--- src/rtl/pipe_ctrl_pkg.sv ---
// Shared constants for the pipeline interrupt controller.
// FSM encoding, vector stride and cause width.
package pipe_ctrl_pkg;

  localparam int unsigned StateW = 2;

  localparam logic [StateW-1:0] StRun    = 2'd0;
  localparam logic [StateW-1:0] StDrain  = 2'd1;
  localparam logic [StateW-1:0] StVector = 2'd2;

  // Byte distance between consecutive interrupt vectors.
  localparam int unsigned VecStride = 4;

  // Width of the cause field (index of the accepted line).
  localparam int unsigned CauseW = 3;

endpackage

--- src/rtl/irq_prio_enc.sv ---
// Fixed-priority encoder: lowest set bit of the request vector wins.
module irq_prio_enc
  import pipe_ctrl_pkg::*;
#(
  parameter int unsigned NUM_IRQ = 4
) (
  input  logic [NUM_IRQ-1:0] i_req,
  output logic               o_valid,
  output logic [CauseW-1:0]  o_idx
);

  // Scan from the top down so the lowest pending index is the last one written.
  always_comb begin
    o_valid = 1'b0;
    o_idx   = '0;
    for (int i = NUM_IRQ - 1; i >= 0; i--) begin
      if (i_req[i]) begin
        o_valid = 1'b1;
        o_idx   = CauseW'(i);
      end
    end
  end

endmodule

--- src/rtl/pipe_ctrl_irq.sv ---
// Pipeline control with interrupt entry/exit for a 5-stage pipe.
// Accepts a masked level IRQ, drains EXE/MEM/WB, redirects to the vector,
// and returns on ERET. Optional single-step debug under DEBUG_STEP_EN.
module pipe_ctrl_irq
  import pipe_ctrl_pkg::*;
#(
  parameter int unsigned           NUM_IRQ      = 4,
  parameter int unsigned           ADDR_W       = 32,
  parameter logic [ADDR_W-1:0]     VEC_BASE     = ADDR_W'(32'h0000_0100),
  parameter int unsigned           DRAIN_CYCLES = 3
) (
  input  logic               clk,
  input  logic               rst,
  input  logic [NUM_IRQ-1:0] irq,
  input  logic [NUM_IRQ-1:0] irq_mask,
  input  logic               id_valid,
  input  logic [ADDR_W-1:0]  pc_id,
  input  logic               load_use,
  input  logic               eret_id,
`ifdef DEBUG_STEP_EN
  input  logic               debug_en,
  input  logic               debug_step,
`endif
  output logic               if_rst,
  output logic               if_en,
  output logic               id_rst,
  output logic               id_en,
  output logic               exe_rst,
  output logic               exe_en,
  output logic               mem_rst,
  output logic               mem_en,
  output logic               wb_rst,
  output logic               wb_en,
  output logic               pc_redirect,
  output logic [ADDR_W-1:0]  pc_redirect_addr,
  output logic [ADDR_W-1:0]  epc,
  output logic [CauseW-1:0]  cause,
  output logic               in_isr
);

  localparam logic [2:0] DrainLast = 3'(DRAIN_CYCLES - 1);

  logic [StateW-1:0] r_state;
  logic [2:0]        r_cnt;
  logic [ADDR_W-1:0] r_epc;
  logic [CauseW-1:0] r_cause;
  logic              r_in_isr;

  logic              w_irq_valid;
  logic [CauseW-1:0] w_irq_idx;
  logic              w_accept;
  logic              w_eret;
  logic              w_adv;
  logic [ADDR_W-1:0] w_vec_addr;

  irq_prio_enc #(
    .NUM_IRQ (NUM_IRQ)
  ) u_prio_enc (
    .i_req   (irq & irq_mask),
    .o_valid (w_irq_valid),
    .o_idx   (w_irq_idx)
  );

`ifdef DEBUG_STEP_EN
  logic r_debug_step_prev;

  // Remember last step level to detect its rising edge.
  always_ff @(posedge clk) begin
    if (rst) r_debug_step_prev <= 1'b0;
    else     r_debug_step_prev <= debug_step;
  end

  assign w_adv = !debug_en || (debug_step && !r_debug_step_prev);
`else
  assign w_adv = 1'b1;
`endif

  assign w_accept   = (r_state == StRun) && !r_in_isr && id_valid && w_irq_valid;
  assign w_eret     = (r_state == StRun) && r_in_isr && eret_id && id_valid && !load_use;
  // Sum wraps naturally at ADDR_W bits.
  assign w_vec_addr = VEC_BASE + (ADDR_W'(r_cause) * ADDR_W'(VecStride));

  // Stage enables/resets and PC redirect decoded from state and hazards.
  always_comb begin
    if_en            = 1'b1;
    id_en            = 1'b1;
    exe_en           = 1'b1;
    mem_en           = 1'b1;
    wb_en            = 1'b1;
    if_rst           = 1'b0;
    id_rst           = 1'b0;
    exe_rst          = 1'b0;
    mem_rst          = 1'b0;
    wb_rst           = 1'b0;
    pc_redirect      = 1'b0;
    pc_redirect_addr = '0;
    if (rst) begin
      if_rst  = 1'b1;
      id_rst  = 1'b1;
      exe_rst = 1'b1;
      mem_rst = 1'b1;
      wb_rst  = 1'b1;
    end else if (!w_adv) begin
      // Debug suspend: whole pipe holds, no redirect while frozen.
      if_en  = 1'b0;
      id_en  = 1'b0;
      exe_en = 1'b0;
      mem_en = 1'b0;
      wb_en  = 1'b0;
    end else begin
      case (r_state)
        StRun: begin
          if (w_accept) begin
            // Accept beats load-use: squash ID instead of stalling it.
            id_rst = 1'b1;
            if_en  = 1'b0;
          end else if (w_eret) begin
            pc_redirect      = 1'b1;
            pc_redirect_addr = r_epc;
            id_rst           = 1'b1;
          end else if (load_use) begin
            if_en   = 1'b0;
            id_en   = 1'b0;
            exe_rst = 1'b1;
          end
        end
        StDrain: begin
          if_en  = 1'b0;
          id_rst = 1'b1;
        end
        StVector: begin
          pc_redirect      = 1'b1;
          pc_redirect_addr = w_vec_addr;
          id_rst           = 1'b1;
        end
        default: ;
      endcase
    end
  end

  // FSM, drain counter and saved interrupt context.
  always_ff @(posedge clk) begin
    if (rst) begin
      r_state  <= StRun;
      r_cnt    <= '0;
      r_epc    <= '0;
      r_cause  <= '0;
      r_in_isr <= 1'b0;
    end else if (w_adv) begin
      case (r_state)
        StRun: begin
          if (w_accept) begin
            r_epc   <= pc_id;
            r_cause <= w_irq_idx;
            r_cnt   <= '0;
            r_state <= StDrain;
          end else if (w_eret) begin
            r_in_isr <= 1'b0;
          end
        end
        StDrain: begin
          if (r_cnt == DrainLast) begin
            r_cnt   <= '0;
            r_state <= StVector;
          end else begin
            r_cnt <= r_cnt + 3'd1;
          end
        end
        StVector: begin
          r_in_isr <= 1'b1;
          r_state  <= StRun;
        end
        default: r_state <= StRun;
      endcase
    end
  end

  assign epc    = r_epc;
  assign cause  = r_cause;
  assign in_isr = r_in_isr;

endmodule

--- config.mk ---
export PLATFORM = ihp-sg13g2
export DESIGN_NAME = pipe_ctrl_irq
export DESIGN_NICKNAME = d
export VERILOG_FILES = /design/src/rtl/pipe_ctrl_pkg.sv /design/src/rtl/irq_prio_enc.sv /design/src/rtl/pipe_ctrl_irq.sv
export SDC_FILE = /design/constraint.sdc
export NUM_CORES = 1
export LEC_CHECK = 0
export ABC_AREA = 1
export BUFFER_PORTS_ARGS = -buffer_cell sg13g2_buf_2
export CAP_MARGIN = 40
export CELL_PAD_IN_SITES_DETAIL_PLACEMENT = 1
export CELL_PAD_IN_SITES_GLOBAL_PLACEMENT = 1
export CORE_ASPECT_RATIO = 0.8
export CORE_MARGIN = 20
export CORE_UTILIZATION = 35
export DETAILED_ROUTE_END_ITERATION = 10
export PLACE_DENSITY = 0.86
export SETUP_SLACK_MARGIN = 0.2
export SKIP_CTS_REPAIR_TIMING = 1
export SYNTH_ARGS = -nofsm -noshare
export SYNTH_HDL_FRONTEND = slang
export SYNTH_HIERARCHICAL = 1
export SYNTH_SLANG_ARGS = --single-unit
--- constraint.sdc ---
create_clock -name clk -period 1.4 [get_ports clk]
set_clock_uncertainty 0.15 [all_clocks]
set_input_delay 0.14 -clock clk [delete_from_list [all_inputs] [get_ports clk]]
set_output_delay 0.14 -clock clk [all_outputs]
set_load 0.01 [all_outputs]
# == Yosys cells after proc, flatten, opt, wreduce, memory -nomap -nowiden ==
# Cells that the tools add are included.
# totals
regBits,41
input_bits,45
output_inout_bits,79
wordCells,74
# classes
add_sub_neg,2
eq_ne,7
n_mux,42
bitwise_logic,1
n_reduce_logical,17
# ops
operator,count
32-bit two-way mux,3
32-bit case mux with 2 select lines,1
1-bit two-way mux,24
2-bit two-way mux,6
"9-bit by 5-bit adder with 10-bit output, first input constant",1
"2-bit != test, second input constant",4
1-bit case mux with 2 select lines,4
1-bit logical AND,7
3-bit two-way mux,2
3-bit case mux with 2 select lines,1
2-bit AND reduction,3
4-bit AND,1
2-bit case mux with 2 select lines,1
2-bit nonzero test,2
"3-bit by 1-bit adder with 3-bit output, second input constant",1
"3-bit by 2-bit equality test with 1-bit output, second input constant",1
3-bit AND reduction,1
"2-bit by 1-bit equality test with 1-bit output, second input constant",1
"2-bit equality test, second input constant",1
1-bit zero test,2
2-bit zero test,1
2-bit OR reduction,1

# == Logic depth before layout (Yosys ltp) ==
# Gate-level depths: netlist of the first run.
# logic_depth
depth_word,9
ltp_mapped,11
ltp_nobuf,10

# == Cells and area by module ==
# The synthesis of the first run kept the hierarchy.
# modules_own_cells
mod,n_inst,cells_per_inst,area_each_um2,seq_area_each_um2
pipe_ctrl_irq,1,270,3986.2,2008.5
irq_prio_enc,1,9,74.4,0.0

# == Worst setup path after synthesis of the first run ==
# No wires, ideal clock.
# synth_path
kind,input to output
start,in irq_mask[3]
end,out id_rst
arrival_time_ns,0.817
required_ns,1.110
setup_slack_ns,0.293
stages,10
n_path_buf,2
cell_sequence,nand2_1 inv_1 nor2_2 nand3b_1 inv_1 nor2_1 nand2_2 buf_8 buf_8 nand4_1
# synth_between
elab_chain_len,9
# synth_lines
element,line_no,source
"start, declared",pipe_ctrl_irq.sv:15,"input logic [NUM_IRQ-1:0] irq_mask,"
4-bit AND,pipe_ctrl_irq.sv:59,".i_req (irq & irq_mask),"
1-bit two-way mux (4 in series),irq_prio_enc.sv:17,if (i_req[i]) begin
via w_irq_valid,pipe_ctrl_irq.sv:49,logic w_irq_valid;
1-bit logical AND,pipe_ctrl_irq.sv:78,assign w_accept = (r_state == StRun) && !r_in_isr && id_valid && w_irq_valid;
1-bit two-way mux,pipe_ctrl_irq.sv:113,if (w_accept) begin
1-bit case mux with 2 select lines,pipe_ctrl_irq.sv:111,case (r_state)
1-bit two-way mux,pipe_ctrl_irq.sv:97,if (rst) begin
"end, declared",pipe_ctrl_irq.sv:26,"output logic id_rst,"
# The timed path passes the listed nets, and every way through them passes these cells.

# == Worst setup path after layout of the first run ==
# layout_path
start,reg r_state[0]
end,out pc_redirect_addr[18]
# layout_between
elab_chain_len,9
word_cells_on_any_way,13
classes_between,1 x eq/ne; 4 x mux; 8 x reduce/logical
# layout_lines
element,line_no,source
"start, declared",pipe_ctrl_irq.sv:43,logic [StateW-1:0] r_state;
"start signal, assigned",pipe_ctrl_irq.sv:144,r_state <= StRun;
"start signal, assigned",pipe_ctrl_irq.sv:156,r_state <= StDrain;
"start signal, assigned",pipe_ctrl_irq.sv:164,r_state <= StVector;
2-bit zero test,"pipe_ctrl_irq.sv:78, pipe_ctrl_irq.sv:79, pipe_ctrl_irq.sv:111",
1-bit logical AND (4 in series),pipe_ctrl_irq.sv:79,assign w_eret = (r_state == StRun) && r_in_isr && eret_id && id_valid && !load_use;
32-bit two-way mux,pipe_ctrl_irq.sv:117,end else if (w_eret) begin
32-bit two-way mux,pipe_ctrl_irq.sv:113,
32-bit case mux with 2 select lines *,pipe_ctrl_irq.sv:111,
32-bit two-way mux *,pipe_ctrl_irq.sv:97,
"end, declared",pipe_ctrl_irq.sv:35,"output logic [ADDR_W-1:0] pc_redirect_addr,"
# Mark *: on every way between the ends. The rest lies on a longest branch, timed or not.

==> metrics.md, run 1 <==
| Metric | Value |
|---|---|
| Final ANT Viol Nets | 0 |
| Fin util | 61.55% |
| RSZ-0062 raised after global routing | true |
| Max_slew headroom | 93.28% |
| Critical path arrival | 1.28 ns |
| Internal power | between 2000 and 2500 uW |
| Metal3 usage | 10.54% |
| Clock transition at the registers of the reported paths | 0.05 ns |
| Setup TNS | -3.447 ns |
| Io pins | 124 |
| Top Usage Layer GRT | Metal2 |
| # nets final | 554 |
| Metal4 Resource Use GR | 0% |
| Die Area | 21870 sq um |
| Die W | 160.4 microns |
| Most common cell after layout, fill and taps aside | buf_2 |
| WL Metal3 | 5184 microns |
| Crit path capture type | output pin |
| H-tree Lvls | 3 |
| Sink Count | 41 |
| Layout area overhead | 65.01% |
| Design area | roughly 6700 sq um |
| Number of vias per cell | 4.854 |
| Die H | roughly 140 microns |
| Reg2reg setup slack | 0.04 ns |
| Diode count | 0 |
| Pwr per Cell Area | 443.5 nW/um^2 |
| P_leak | between 0.2 and 0.3 uW |
| TritonCTS clock tree | built |
| Area occupied by multi-input gates | 1671 sq um |
| Row count | 24 |
| Fmax | 0.6357 GHz |
| 1st-pass router iterations | 4 |
| PnR worst setup slack | -0.1731 ns |
| Initial DRC count | 134 |
| Worst VDD drop | ~6.3 mV |
| Worst-skew pair later-pin latency | 0.23 ns |
| Avg Cell Area, Syn | 14.55 sq um |
| Max Slew Vio Count | 0 |
| Fin crit period | 1.573 ns |
| Combinational share of power | a little over a fifth |
| DR WL/cell | 25.75 microns |
| Tap Count | 0 |
| Sequential share of power | 59.8% |
| Sequential-to-total area share from yosys stat | 49.46% |
| Total power | 2972 uW |
| Status | complete, but fails checks |
| GP Congestion | 0.5707 |
| Clock Tree Root | buf_4 |
| Hold_ws | 0.009789 ns |
| Total wire length | between 10000 and 15000 microns |
| # setup viols final | 33 |
| Crit-path max FO | 8 |
| Sw Share | 21.39% |
| Post-synthesis instance area | 4061 sq um |
| PortBufs | 120 |
| Crit Path Category | flop to output pin |
| Vias in the first global route | 2407 |
| Number of synthesized register bits | 41 |
| Crit path launch type | flop |
| HPWL Detailed | 9592 microns |
| Placed cell area | 5403 sq um |
| Max-Cap Viols | 0 |
| Period Utilization, post-route | 112.4% |
| Area of the core | 10890 sq um |
| Synth Instances | 279 |
| Initial antenna violation count | 0 |
| Clock tree buffer depth | 2 |
| Routed via count | 2495 |
| Clock share of power | 18.4% |
| Fraction of layout cells with a size suffix above 1 | about 36% |
| Worst-Margin Slew | approximately 0.17 ns |
| Max-fanout violation count | 0 |
| Failing checks | negative setup slack |
| Detailed-route DRC error count | 0 |
| Ys flop type | dfrbpq_1 |
| Cts bufs inserted | 9 |
| Total Routing Usage GR | 6.916% |
| WP data required | 1.11 ns |
| Metal4 routed wirelength | approximately 210 microns |
| Final hold violations | 0 |
| Congestion Overflow GR | 0 |
| Switching Power | 635.6 uW |
| Initial core utilization | a little under two fifths |
| Min-delay worst type | primary input to flop |
| First-pass GRT wire length | about 17000 microns |
| FF+latch area | 2012 sq um |
| Unique masters post-synth | 24 |
| Pin count of the biggest net entering global routing | 9 |
| GR Util Metal2 | 18.22% |
| Metal2 WL | 7841 microns |
| Filler instances | 752 |
| Commonest non-fill, non-tap cells in the layout | buf_2 (125), nor2_1 (71), tiehi (44) |
| Yosys warnings | 4 |
==> power by group through the flow <==
| stage | clock [uW] | sequential [uW] | combinational (uW) |
|---|---|---|---|
| floorplan | 0 | 1800 | 262 |
| global placement | 0 | 1790 | 424 |
| detailed placement | 0 | 1800 | 441 |
| CTS | 564 | 1780 | 443 |
| global route | 606 | 1780 | 701 |
| finish | 547 | 1780 | 648 |
==> worst max-delay path, cell delays in order, from the launching register on <==
cell      delay [ns]
dfrbpq_2        0.20
nor2_2          0.09
inv_2           0.05
nor2b_2         0.08
nand2_2         0.09
nor2_2          0.11
inv_4           0.06
buf_8           0.09
buf_8           0.08
nor2b_1         0.07
buf_2           0.11
==> flip-flops by register name (all words and copies together) (netlist names) <==
register  cells
cause         3
epc          32
in_isr        1
r_cnt         3
r_state       2
==> layout make-up <==
| class | instances | area share, % |
|---|---|---|
| Clock inverter | 7 | 0.5686 |
| Inverter | 22 | 2.410 |
| Tie cell | 45 | 4.874 |
| Multi-Input combinational cell | 192 | 24.94 |
| Clock buffer | 9 | 1.950 |
| Timing Repair Buffer | 198 | 35.23 |
| Sequential cell | 41 | 30.03 |
==> worst paths after layout <==
path | startpoint | to | cells after the start
worst max-delay path | r_state[0] | pc_redirect_addr[18] | 10
worst min register to register | epc[20] | epc[20] | 2
worst min-delay path | pc_id[28] | epc[28] | 3
worst max register to register | r_state[0] | epc[16] | 10
==> routing by layer <==
metal	share of wire, %	vias up
Metal4	1.6	0
Metal3	39	37
Metal2	59	1137
Metal1	-	1321
Metal5	0	-
==> kinds of logic after synthesis <==
logic type | after synthesis | share of synthesized area, %
AO/OA/AOI/OAI | 49 | 11.04
buffers and inverters | 44 | 10.41
flip-flops | 41 | 49.46
XOR/XNOR | 1 | 0.3575
AND/OR/NAND/NOR | 142 | 28.37
other | 2 | 0.3575
==> synth_stat cells, drive strengths merged, types with 2 or more instances <==
master	number	area (sq um)
nand3b	2	25.40
nand3	5	45.36
nor2	81	613.3
a21oi	8	72.58
nand2	20	152.4
dfrbpq	41	2009
o21ai	40	362.9
inv	22	125.2
nor3	2	18.14
buf	22	297.6
nor2b	30	275.8
==> through the flow <==
stage,instances,worst slack [ns]
2_1_floorplan,322,0.2932
3_3_place_gp,449,0.05681
3_5_place_dp,449,0.01429
4_1_cts,465,-0.2097
5_1_grt,514,-0.2715
6_report,514,-0.1731
No activity file was read; power rests on OpenSTA's default activity.
==> run 2, diff against run 1 <==
CORE_ASPECT_RATIO = 0.75   (was 0.8)
CTS_CLUSTER_DIAMETER = 30   (was unset)
==> run 2 against run 1 <==
  * The flow still finishes with violations (negative setup slack)
  * Sequential power about the same
  * Highest routed layer unchanged
  * Via count decreased by 1.8%
  * First-iteration DRC count increased by 20%
  * Global-route usage increased by 0.14 points
  * Critical path depth decreased by 1
  * Utilization decreased by 1.0 points
  * Cell count decreased by 0.58%
  * Setup slack improved by 0.13 ns
  * Maximum frequency increased by 8.7%
  * Hold slack got worse by 0.0017 ns
==> metrics.md, run 2 (synthesis gave the netlist of run 1 again) <==
| Metric | Value |
|---|---|
| Status | complete, but fails checks |
| Failing checks | negative setup slack |
| Metal4 routed wirelength | 177 microns (-16%) |
| Worst VDD drop | 9.039 mV (+44%) |
| Diode count | 0 (unchanged) |
| Period Utilization, post-route | 103.4% (-9.0 points) |
| Crit path capture type | output pin |
| # nets final | 551 (-0.54%) |
| Setup TNS | -0.09381 ns (+3.353 ns) |
| Buf/Inv on CP | 4 (-1) |
| Die W | 164.4 microns (+2.5%) |
| HPWL Detailed | 9975 microns (+4.0%) |
| Crit path launch type | flop |
| Final ANT Viol Nets | 0 (unchanged) |
| Fmax | 0.6909 GHz (+8.7%) |
| Internal power | 2302 uW (-1.5%) |
| Pwr per Cell Area | 447.7 nW/um^2 (+0.96%) |
| Min-Delay Startpoint | pc_id[31] |
| Routed via count | 2451 (-1.8%) |
| 1st-pass router iterations | 4 (unchanged) |
| Initial core utilization | 37.71% (+0.41 points) |
| Die Area | 21910 sq um (+0.16%) |
| Hold-critical path depth | 3 (unchanged) |
| Worst-skew pair later-pin latency | 0.23 ns (about the same) |
| Max-fanout violation count | 0 (unchanged) |
| Crit-path max FO | 7 (-1) |
| Layout area overhead | 60.46% |
| Number of vias per cell | 4.796 (-1.2%) |
| Clock tree buffer depth | 2 (unchanged) |
| Most common cell on crit path | nor2_2 |
| H-tree Lvls | 3 (unchanged) |
| Initial DRC count | 161 (+20%) |
| Reg2reg end | epc[25] |
| Clock transition at the registers of the reported paths | 0.05 ns (about the same) |
| TritonCTS clock tree | built |
| Die H | 133.3 microns (-2.2%) |
| Pin count of the biggest net entering global routing | 9 (unchanged) |
| Area of the core | 10770 sq um (-1.1%) |
| Most common cell after layout, fill and taps aside | buf_2 |
| Delay of the slowest critical-path stage | 0.20 ns (about the same) |
| Total wire length | 13320 microns (+0.65%) |
| Filler instances | 784 (+4.3%) |
| Top delay family on crit path | buffers and inverters |
| WL Metal3 | 5351 microns (+3.2%) |
| Row count | 23 (-4.2%) |
| Detailed-route DRC error count | 0 (unchanged) |
| Critical path arrival | 1.16 ns (-0.12 ns) |
| Max_slew headroom | 92.57% (-0.71 points) |
| Placed cell area | 5423 sq um (+0.37%) |
| RSZ-0062 raised after global routing | true |
| First-pass GRT wire length | 17020 microns (+2.1%) |
| Worst-Margin Slew | 0.1864 ns (+0.01792 ns) |
| Reg2reg start | r_state[0] |
| Tap Count | 0 (unchanged) |
| P_leak | 0.2573 uW (-2.0%) |
| Clock share of power | 18.4% (about the same) |
| WP data required | 1.11 ns (about the same) |
| Vias in the first global route | 2368 (-1.6%) |
| End of the worst hold path | epc[31] |
| DR WL/cell | 26.07 microns (+1.2%) |
| Reg2reg setup slack | 0.19 ns (+0.15 ns) |
| Crit-path cells | nor2_2 -> inv_2 -> nor2b_2 -> nand2_2 -> nor2_2 -> inv_4 -> buf_8 -> o21ai_1 -> buf_2 |
| Design area | 6516 sq um (-2.8%) |
| Total Routing Usage GR | 7.055% (+0.14 points) |
| PnR worst setup slack | -0.04737 ns (+0.1257 ns) |
| Worst Setup SP | r_state[0] |
| GP Congestion | 0.5450 (-4.5%) |
| # setup viols final | 4 (-88%) |
| Sw Share | 21.09% (-0.30 points) |
| Total power | 2917 uW (-1.8%) |
| Max Slew Vio Count | 0 (unchanged) |
| Initial antenna violation count | 0 (unchanged) |
| Max reg flops | 32 (unchanged) |
| Register-to-Register Path Depth | 10 (unchanged) |
| Congestion Overflow GR | 0 (unchanged) |
| Fraction of layout cells with a size suffix above 1 | 34.05% (-1.9 points) |
| Io pins | 124 (unchanged) |
| Sequential share of power | 61.0% (+1.2 points) |
| Commonest non-fill, non-tap cells in the layout | buf_2 (125), nor2_1 (72), tiehi (44) |
| Cts bufs inserted | 9 (unchanged) |
| PortBufs | 120 (unchanged) |
| Metal2 WL | 7795 microns (-0.59%) |
| Combinational share of power | 20.7% (-1.1 points) |
| Fin crit period | 1.447 ns (-0.1257 ns) |
| Crit Path Category | flop to output pin |
| Sink Count | 41 (unchanged) |
| WP depth | 9 (-1) |
| Min-delay worst type | primary input to flop |
| Crit-path slowest cell | dfrbpq_2 |
| Max-Cap Viols | 0 (unchanged) |
| Switching Power | 615.4 uW (-3.2%) |
| Final hold violations | 0 (unchanged) |
| Clock Tree Root | buf_4 |
run 2: cell types whose count changed in the layout (fill, tap and decap cells not counted), sizes merged:
cell	previous run	this run
buf	176	172
dlygate4sd3	31	32
run 2: worst max path at each step:
stage / endpoint / slack, ns
detailed placement: epc[22] / 0.03
global route: pc_redirect_addr[2] / -0.15
CTS: pc_redirect_addr[30] / -0.15
finish: pc_redirect_addr[2] / -0.05
floorplan: id_rst / 0.29
global placement: epc[8] / 0.09
run 2: tightest hold or removal path, stage by stage:
cell and delay (ns):
buf_2 0.06, o21ai_1 0.11, nor2_1 0.04
run 2: metrics by stage:
step	worst slack [ns]	instances	hold WS (ns)	utilization, %
after global placement	0.09349	451	0.1437	50.37
after floorplan	0.2932	322	0.1280	-
final	-0.04737	511	0.008071	60.52
after global routing	-0.1536	511	0.002025	60.52
after detailed placement	0.02681	451	0.1640	50.37
after CTS	-0.1475	467	-0.04964	51.94
run 2: per-layer routing:
layer / track usage, % / up-vias / part of all wire (%)
Metal1: - / 1314 / -
Metal2: 18.19 / 1107 / 59
Metal3: 10.85 / 30 / 40
Metal4: 0 / 0 / 1.3
Metal5: 0 / - / 0
run 2: power groups by stage:
stage                     clock network [uW]  logic, uW  registers (uW)
after floorplan                            0        262            1800
after global placement                     0        437            1790
after global routing                     586        659            1790
after detailed placement                   0        454            1800
after CTS                                550        456            1780
final                                    536        603            1780
run 2: cell type report:
class	count	area [sq um]	area share, %
clock buffer	9	130.6	2.005
timing repair buffer	195	2232	34.25
tie	45	326.6	5.013
clock inverter	7	38.10	0.5848
multi-input combinational	192	1638	25.15
sequential	41	2012	30.88
inverter	22	137.9	2.116
==> run 3, diff against run 2 <==
CORE_UTILIZATION = 29   (was 35)
CTS_CLUSTER_DIAMETER = unset   (was 30)
PLACE_DENSITY = 0.73   (was 0.86)
==> run 3 against run 2 <==
  * The flow still finishes with violations (negative setup slack)
  * Critical path depth is the same
  * Wire length fell by 6.8%
  * Count of clock-buffer cells in the layout did not move
  * Hold slack better by 0.037 ns
  * Final area increased by 0.56%
  * First-iteration DRC count is 48% lower
  * Global-route usage decreased by 0.99 points
  * Sequential cell count unchanged
  * Die area grew 15%
  * Via count decreased by 5.2%
  * Sequential share of layout area down 0.14 points
  * Critical path type unchanged
  * Critical endpoint is now pc_redirect_addr[17]
  * Largest cell class unchanged
  * Largest power group unchanged
  * Highest routed layer unchanged
==> metrics.md, run 3 (synthesis gave the netlist of run 1 again) <==
| Metric | Value |
|---|---|
| Reg2reg end | epc[20] |
| Area occupied by multi-input gates | 1637 sq um (-0.11%) |
| Die Area | 25170 sq um (+15%) |
| Filler instances | 972 (+24%) |
| Setup TNS | -0.8381 ns (-0.7443 ns) |
| Pwr per Cell Area | 447.4 nW/um^2 (about the same) |
| Metal4 routed wirelength | 10 microns (-94%) |
| Detailed-route DRC error count | 0 (unchanged) |
| Cts bufs inserted | 9 (unchanged) |
| Most common cell after layout, fill and taps aside | buf_2 |
| Min-delay worst type | primary input to flop |
| Commonest non-fill, non-tap cells in the layout | buf_2 (127), nor2_1 (71), tiehi (44) |
| Reg2reg start | r_state[0] |
| Period Utilization, post-route | 105.3% (+1.9 points) |
| Fraction of layout cells with a size suffix above 1 | 34.58% (+0.53 points) |
| First-pass GRT wire length | 16770 microns (-1.5%) |
| Crit-path slowest cell | dfrbpq_2 |
| Worst-skew pair later-pin latency | 0.23 ns (about the same) |
| Initial core utilization | 30.31% (-7.4 points) |
| Initial DRC count | 83 (-48%) |
| H-tree Lvls | 3 (unchanged) |
| Crit path capture type | output pin |
| 1st-pass router iterations | 4 (unchanged) |
| Max_slew headroom | 93.06% (+0.49 points) |
| Metal2 WL | 6966 microns (-11%) |
| Status | complete, but fails checks |
| Routed via count | 2324 (-5.2%) |
| Vias in the first global route | 2384 (+0.68%) |
| Clock transition at the registers of the reported paths | 0.05 ns (about the same) |
| Tap Count | 0 (unchanged) |
| Crit-path cells | nor2_2 -> inv_2 -> nor2b_2 -> nand2_2 -> nor2_2 -> inv_4 -> buf_2 -> nor2b_1 -> buf_2 |
| HPWL Detailed | 9615 microns (-3.6%) |
| Layout area overhead | 61.35% |
| End of the worst hold path | r_cnt[0] |
| PortBufs | 120 (unchanged) |
| # setup viols final | 25 (+21) |
| Diode count | 0 (unchanged) |
| Die H | 142.5 microns (+6.9%) |
| DR WL/cell | 24.40 microns (-6.4%) |
| Clock tree buffer depth | 2 (unchanged) |
| Io pins | 124 (unchanged) |
| Register-to-Register Path Depth | 10 (unchanged) |
| Max-Cap Viols | 0 (unchanged) |
| Critical path arrival | 1.18 ns (+0.02 ns) |
| Hold-critical path depth | 4 (+1) |
| Sink Count | 41 (unchanged) |
| Total wire length | 12420 microns (-6.8%) |
| Area of the core | 13400 sq um (+24%) |
| Min-Delay Startpoint | rst |
| Worst VDD drop | 3.262 mV (-64%) |
| Number of vias per cell | 4.566 (-4.8%) |
| Pin count of the biggest net entering global routing | 9 (unchanged) |
| Failing checks | negative setup slack |
| Worst-Margin Slew | 0.1741 ns (-0.01231 ns) |
| P_leak | 0.4277 uW (+66%) |
| Die W | 176.6 microns (+7.5%) |
| WL Metal3 | 5443 microns (+1.7%) |
| # nets final | 549 (-0.36%) |
| Max-fanout violation count | 0 (unchanged) |
| Design area | 6552 sq um (+0.56%) |
| Initial antenna violation count | 0 (unchanged) |
| Max reg flops | 32 (unchanged) |
| WP data required | 1.11 ns (about the same) |
| Fin crit period | 1.474 ns (+0.02626 ns) |
| Row count | 26 (+13%) |
| Congestion Overflow GR | 0 (unchanged) |
| Clock Tree Root | buf_4 |
| Max Slew Vio Count | 0 (unchanged) |
| Crit-path max FO | 8 (+1) |
| PnR worst setup slack | -0.07363 ns (-0.02626 ns) |
| Total Routing Usage GR | 6.064% (-0.99 points) |
| Fin util | 48.90% (-12 points) |
| Delay of the slowest critical-path stage | 0.20 ns (about the same) |
| Crit path launch type | flop |
| Final hold violations | 0 (unchanged) |
| FF+latch area | 2014 sq um (about the same) |
| Reg2reg setup slack | 0.16 ns (-0.03 ns) |
| Fmax | 0.6786 GHz (-1.8%) |
| TritonCTS clock tree | built |
| Placed cell area | 5383 sq um (-0.74%) |
| GP Congestion | 0.5574 (+2.3%) |
| RSZ-0062 raised after global routing | true |
| Crit Path Category | flop to output pin |
| Final ANT Viol Nets | 0 (unchanged) |
run 3: changes by cell type in the layout (fill, tap and decap cells not counted), moves of 2 or more:
cell	change
buf_1	-4
buf_2	+2
nand2_1	+2
nand2_2	-2
nor2b_1	-2
nor2b_2	+2
run 3: through the flow:
stage          hold slack (ns)  std cells  worst slack [ns]  power [uW]
4_1_cts               -0.09602        463           -0.1955        2785
3_5_place_dp            0.1507        447           0.03364        2238
3_3_place_gp            0.1502        447           0.05659        2222
2_1_floorplan           0.1280        322            0.2932        2064
6_report               0.04535        509          -0.07363        2931
5_1_grt                0.03945        509           -0.1746        3061
run 3: worst max-delay path, delay by kind of cell, from the launching register on:
| kind | cells | cell delay (ns) |
|---|---|---|
| buffers and inverters | 4 | 0.34 |
| DFF | 1 | 0.20 |
| and+or+nand+nor | 5 | 0.41 |
run 3: final cells by class:
class	count	share of cell area [%]
clock buffer	9	1.994
clock inverter	7	0.5816
inverter	22	2.465
multi-input combinational	192	24.98
sequential	41	30.74
tie	45	4.985
timing repair buffer	193	34.26
run 3: routing by layer:
metal   GRT usage, %  share of wire (%)
Metal2         14.05                 56
Metal3         10.61                 44
Metal4             0              0.081
Metal5             0                  0
run 3: worst max path at each step:
stage | slack, ns | cells after the start | startpoint | end
final | -0.07 | 9 | r_state[0] | pc_redirect_addr[17]
after global routing | -0.17 | 9 | r_state[0] | pc_redirect_addr[17]
after CTS | -0.20 | 9 | r_state[0] | pc_redirect_addr[4]
after detailed placement | 0.03 | 12 | irq_mask[1] | epc[28]
after global placement | 0.06 | 12 | irq_mask[3] | epc[28]
after floorplan | 0.29 | 10 | irq_mask[3] | id_rst
run 3: power by group:
| part | internal (uW) | switching [uW] |
|---|---|---|
| Clock | 251 | 291 |
| Combinational | 344 | 269 |
| Sequential | 1720 | 53.9 |
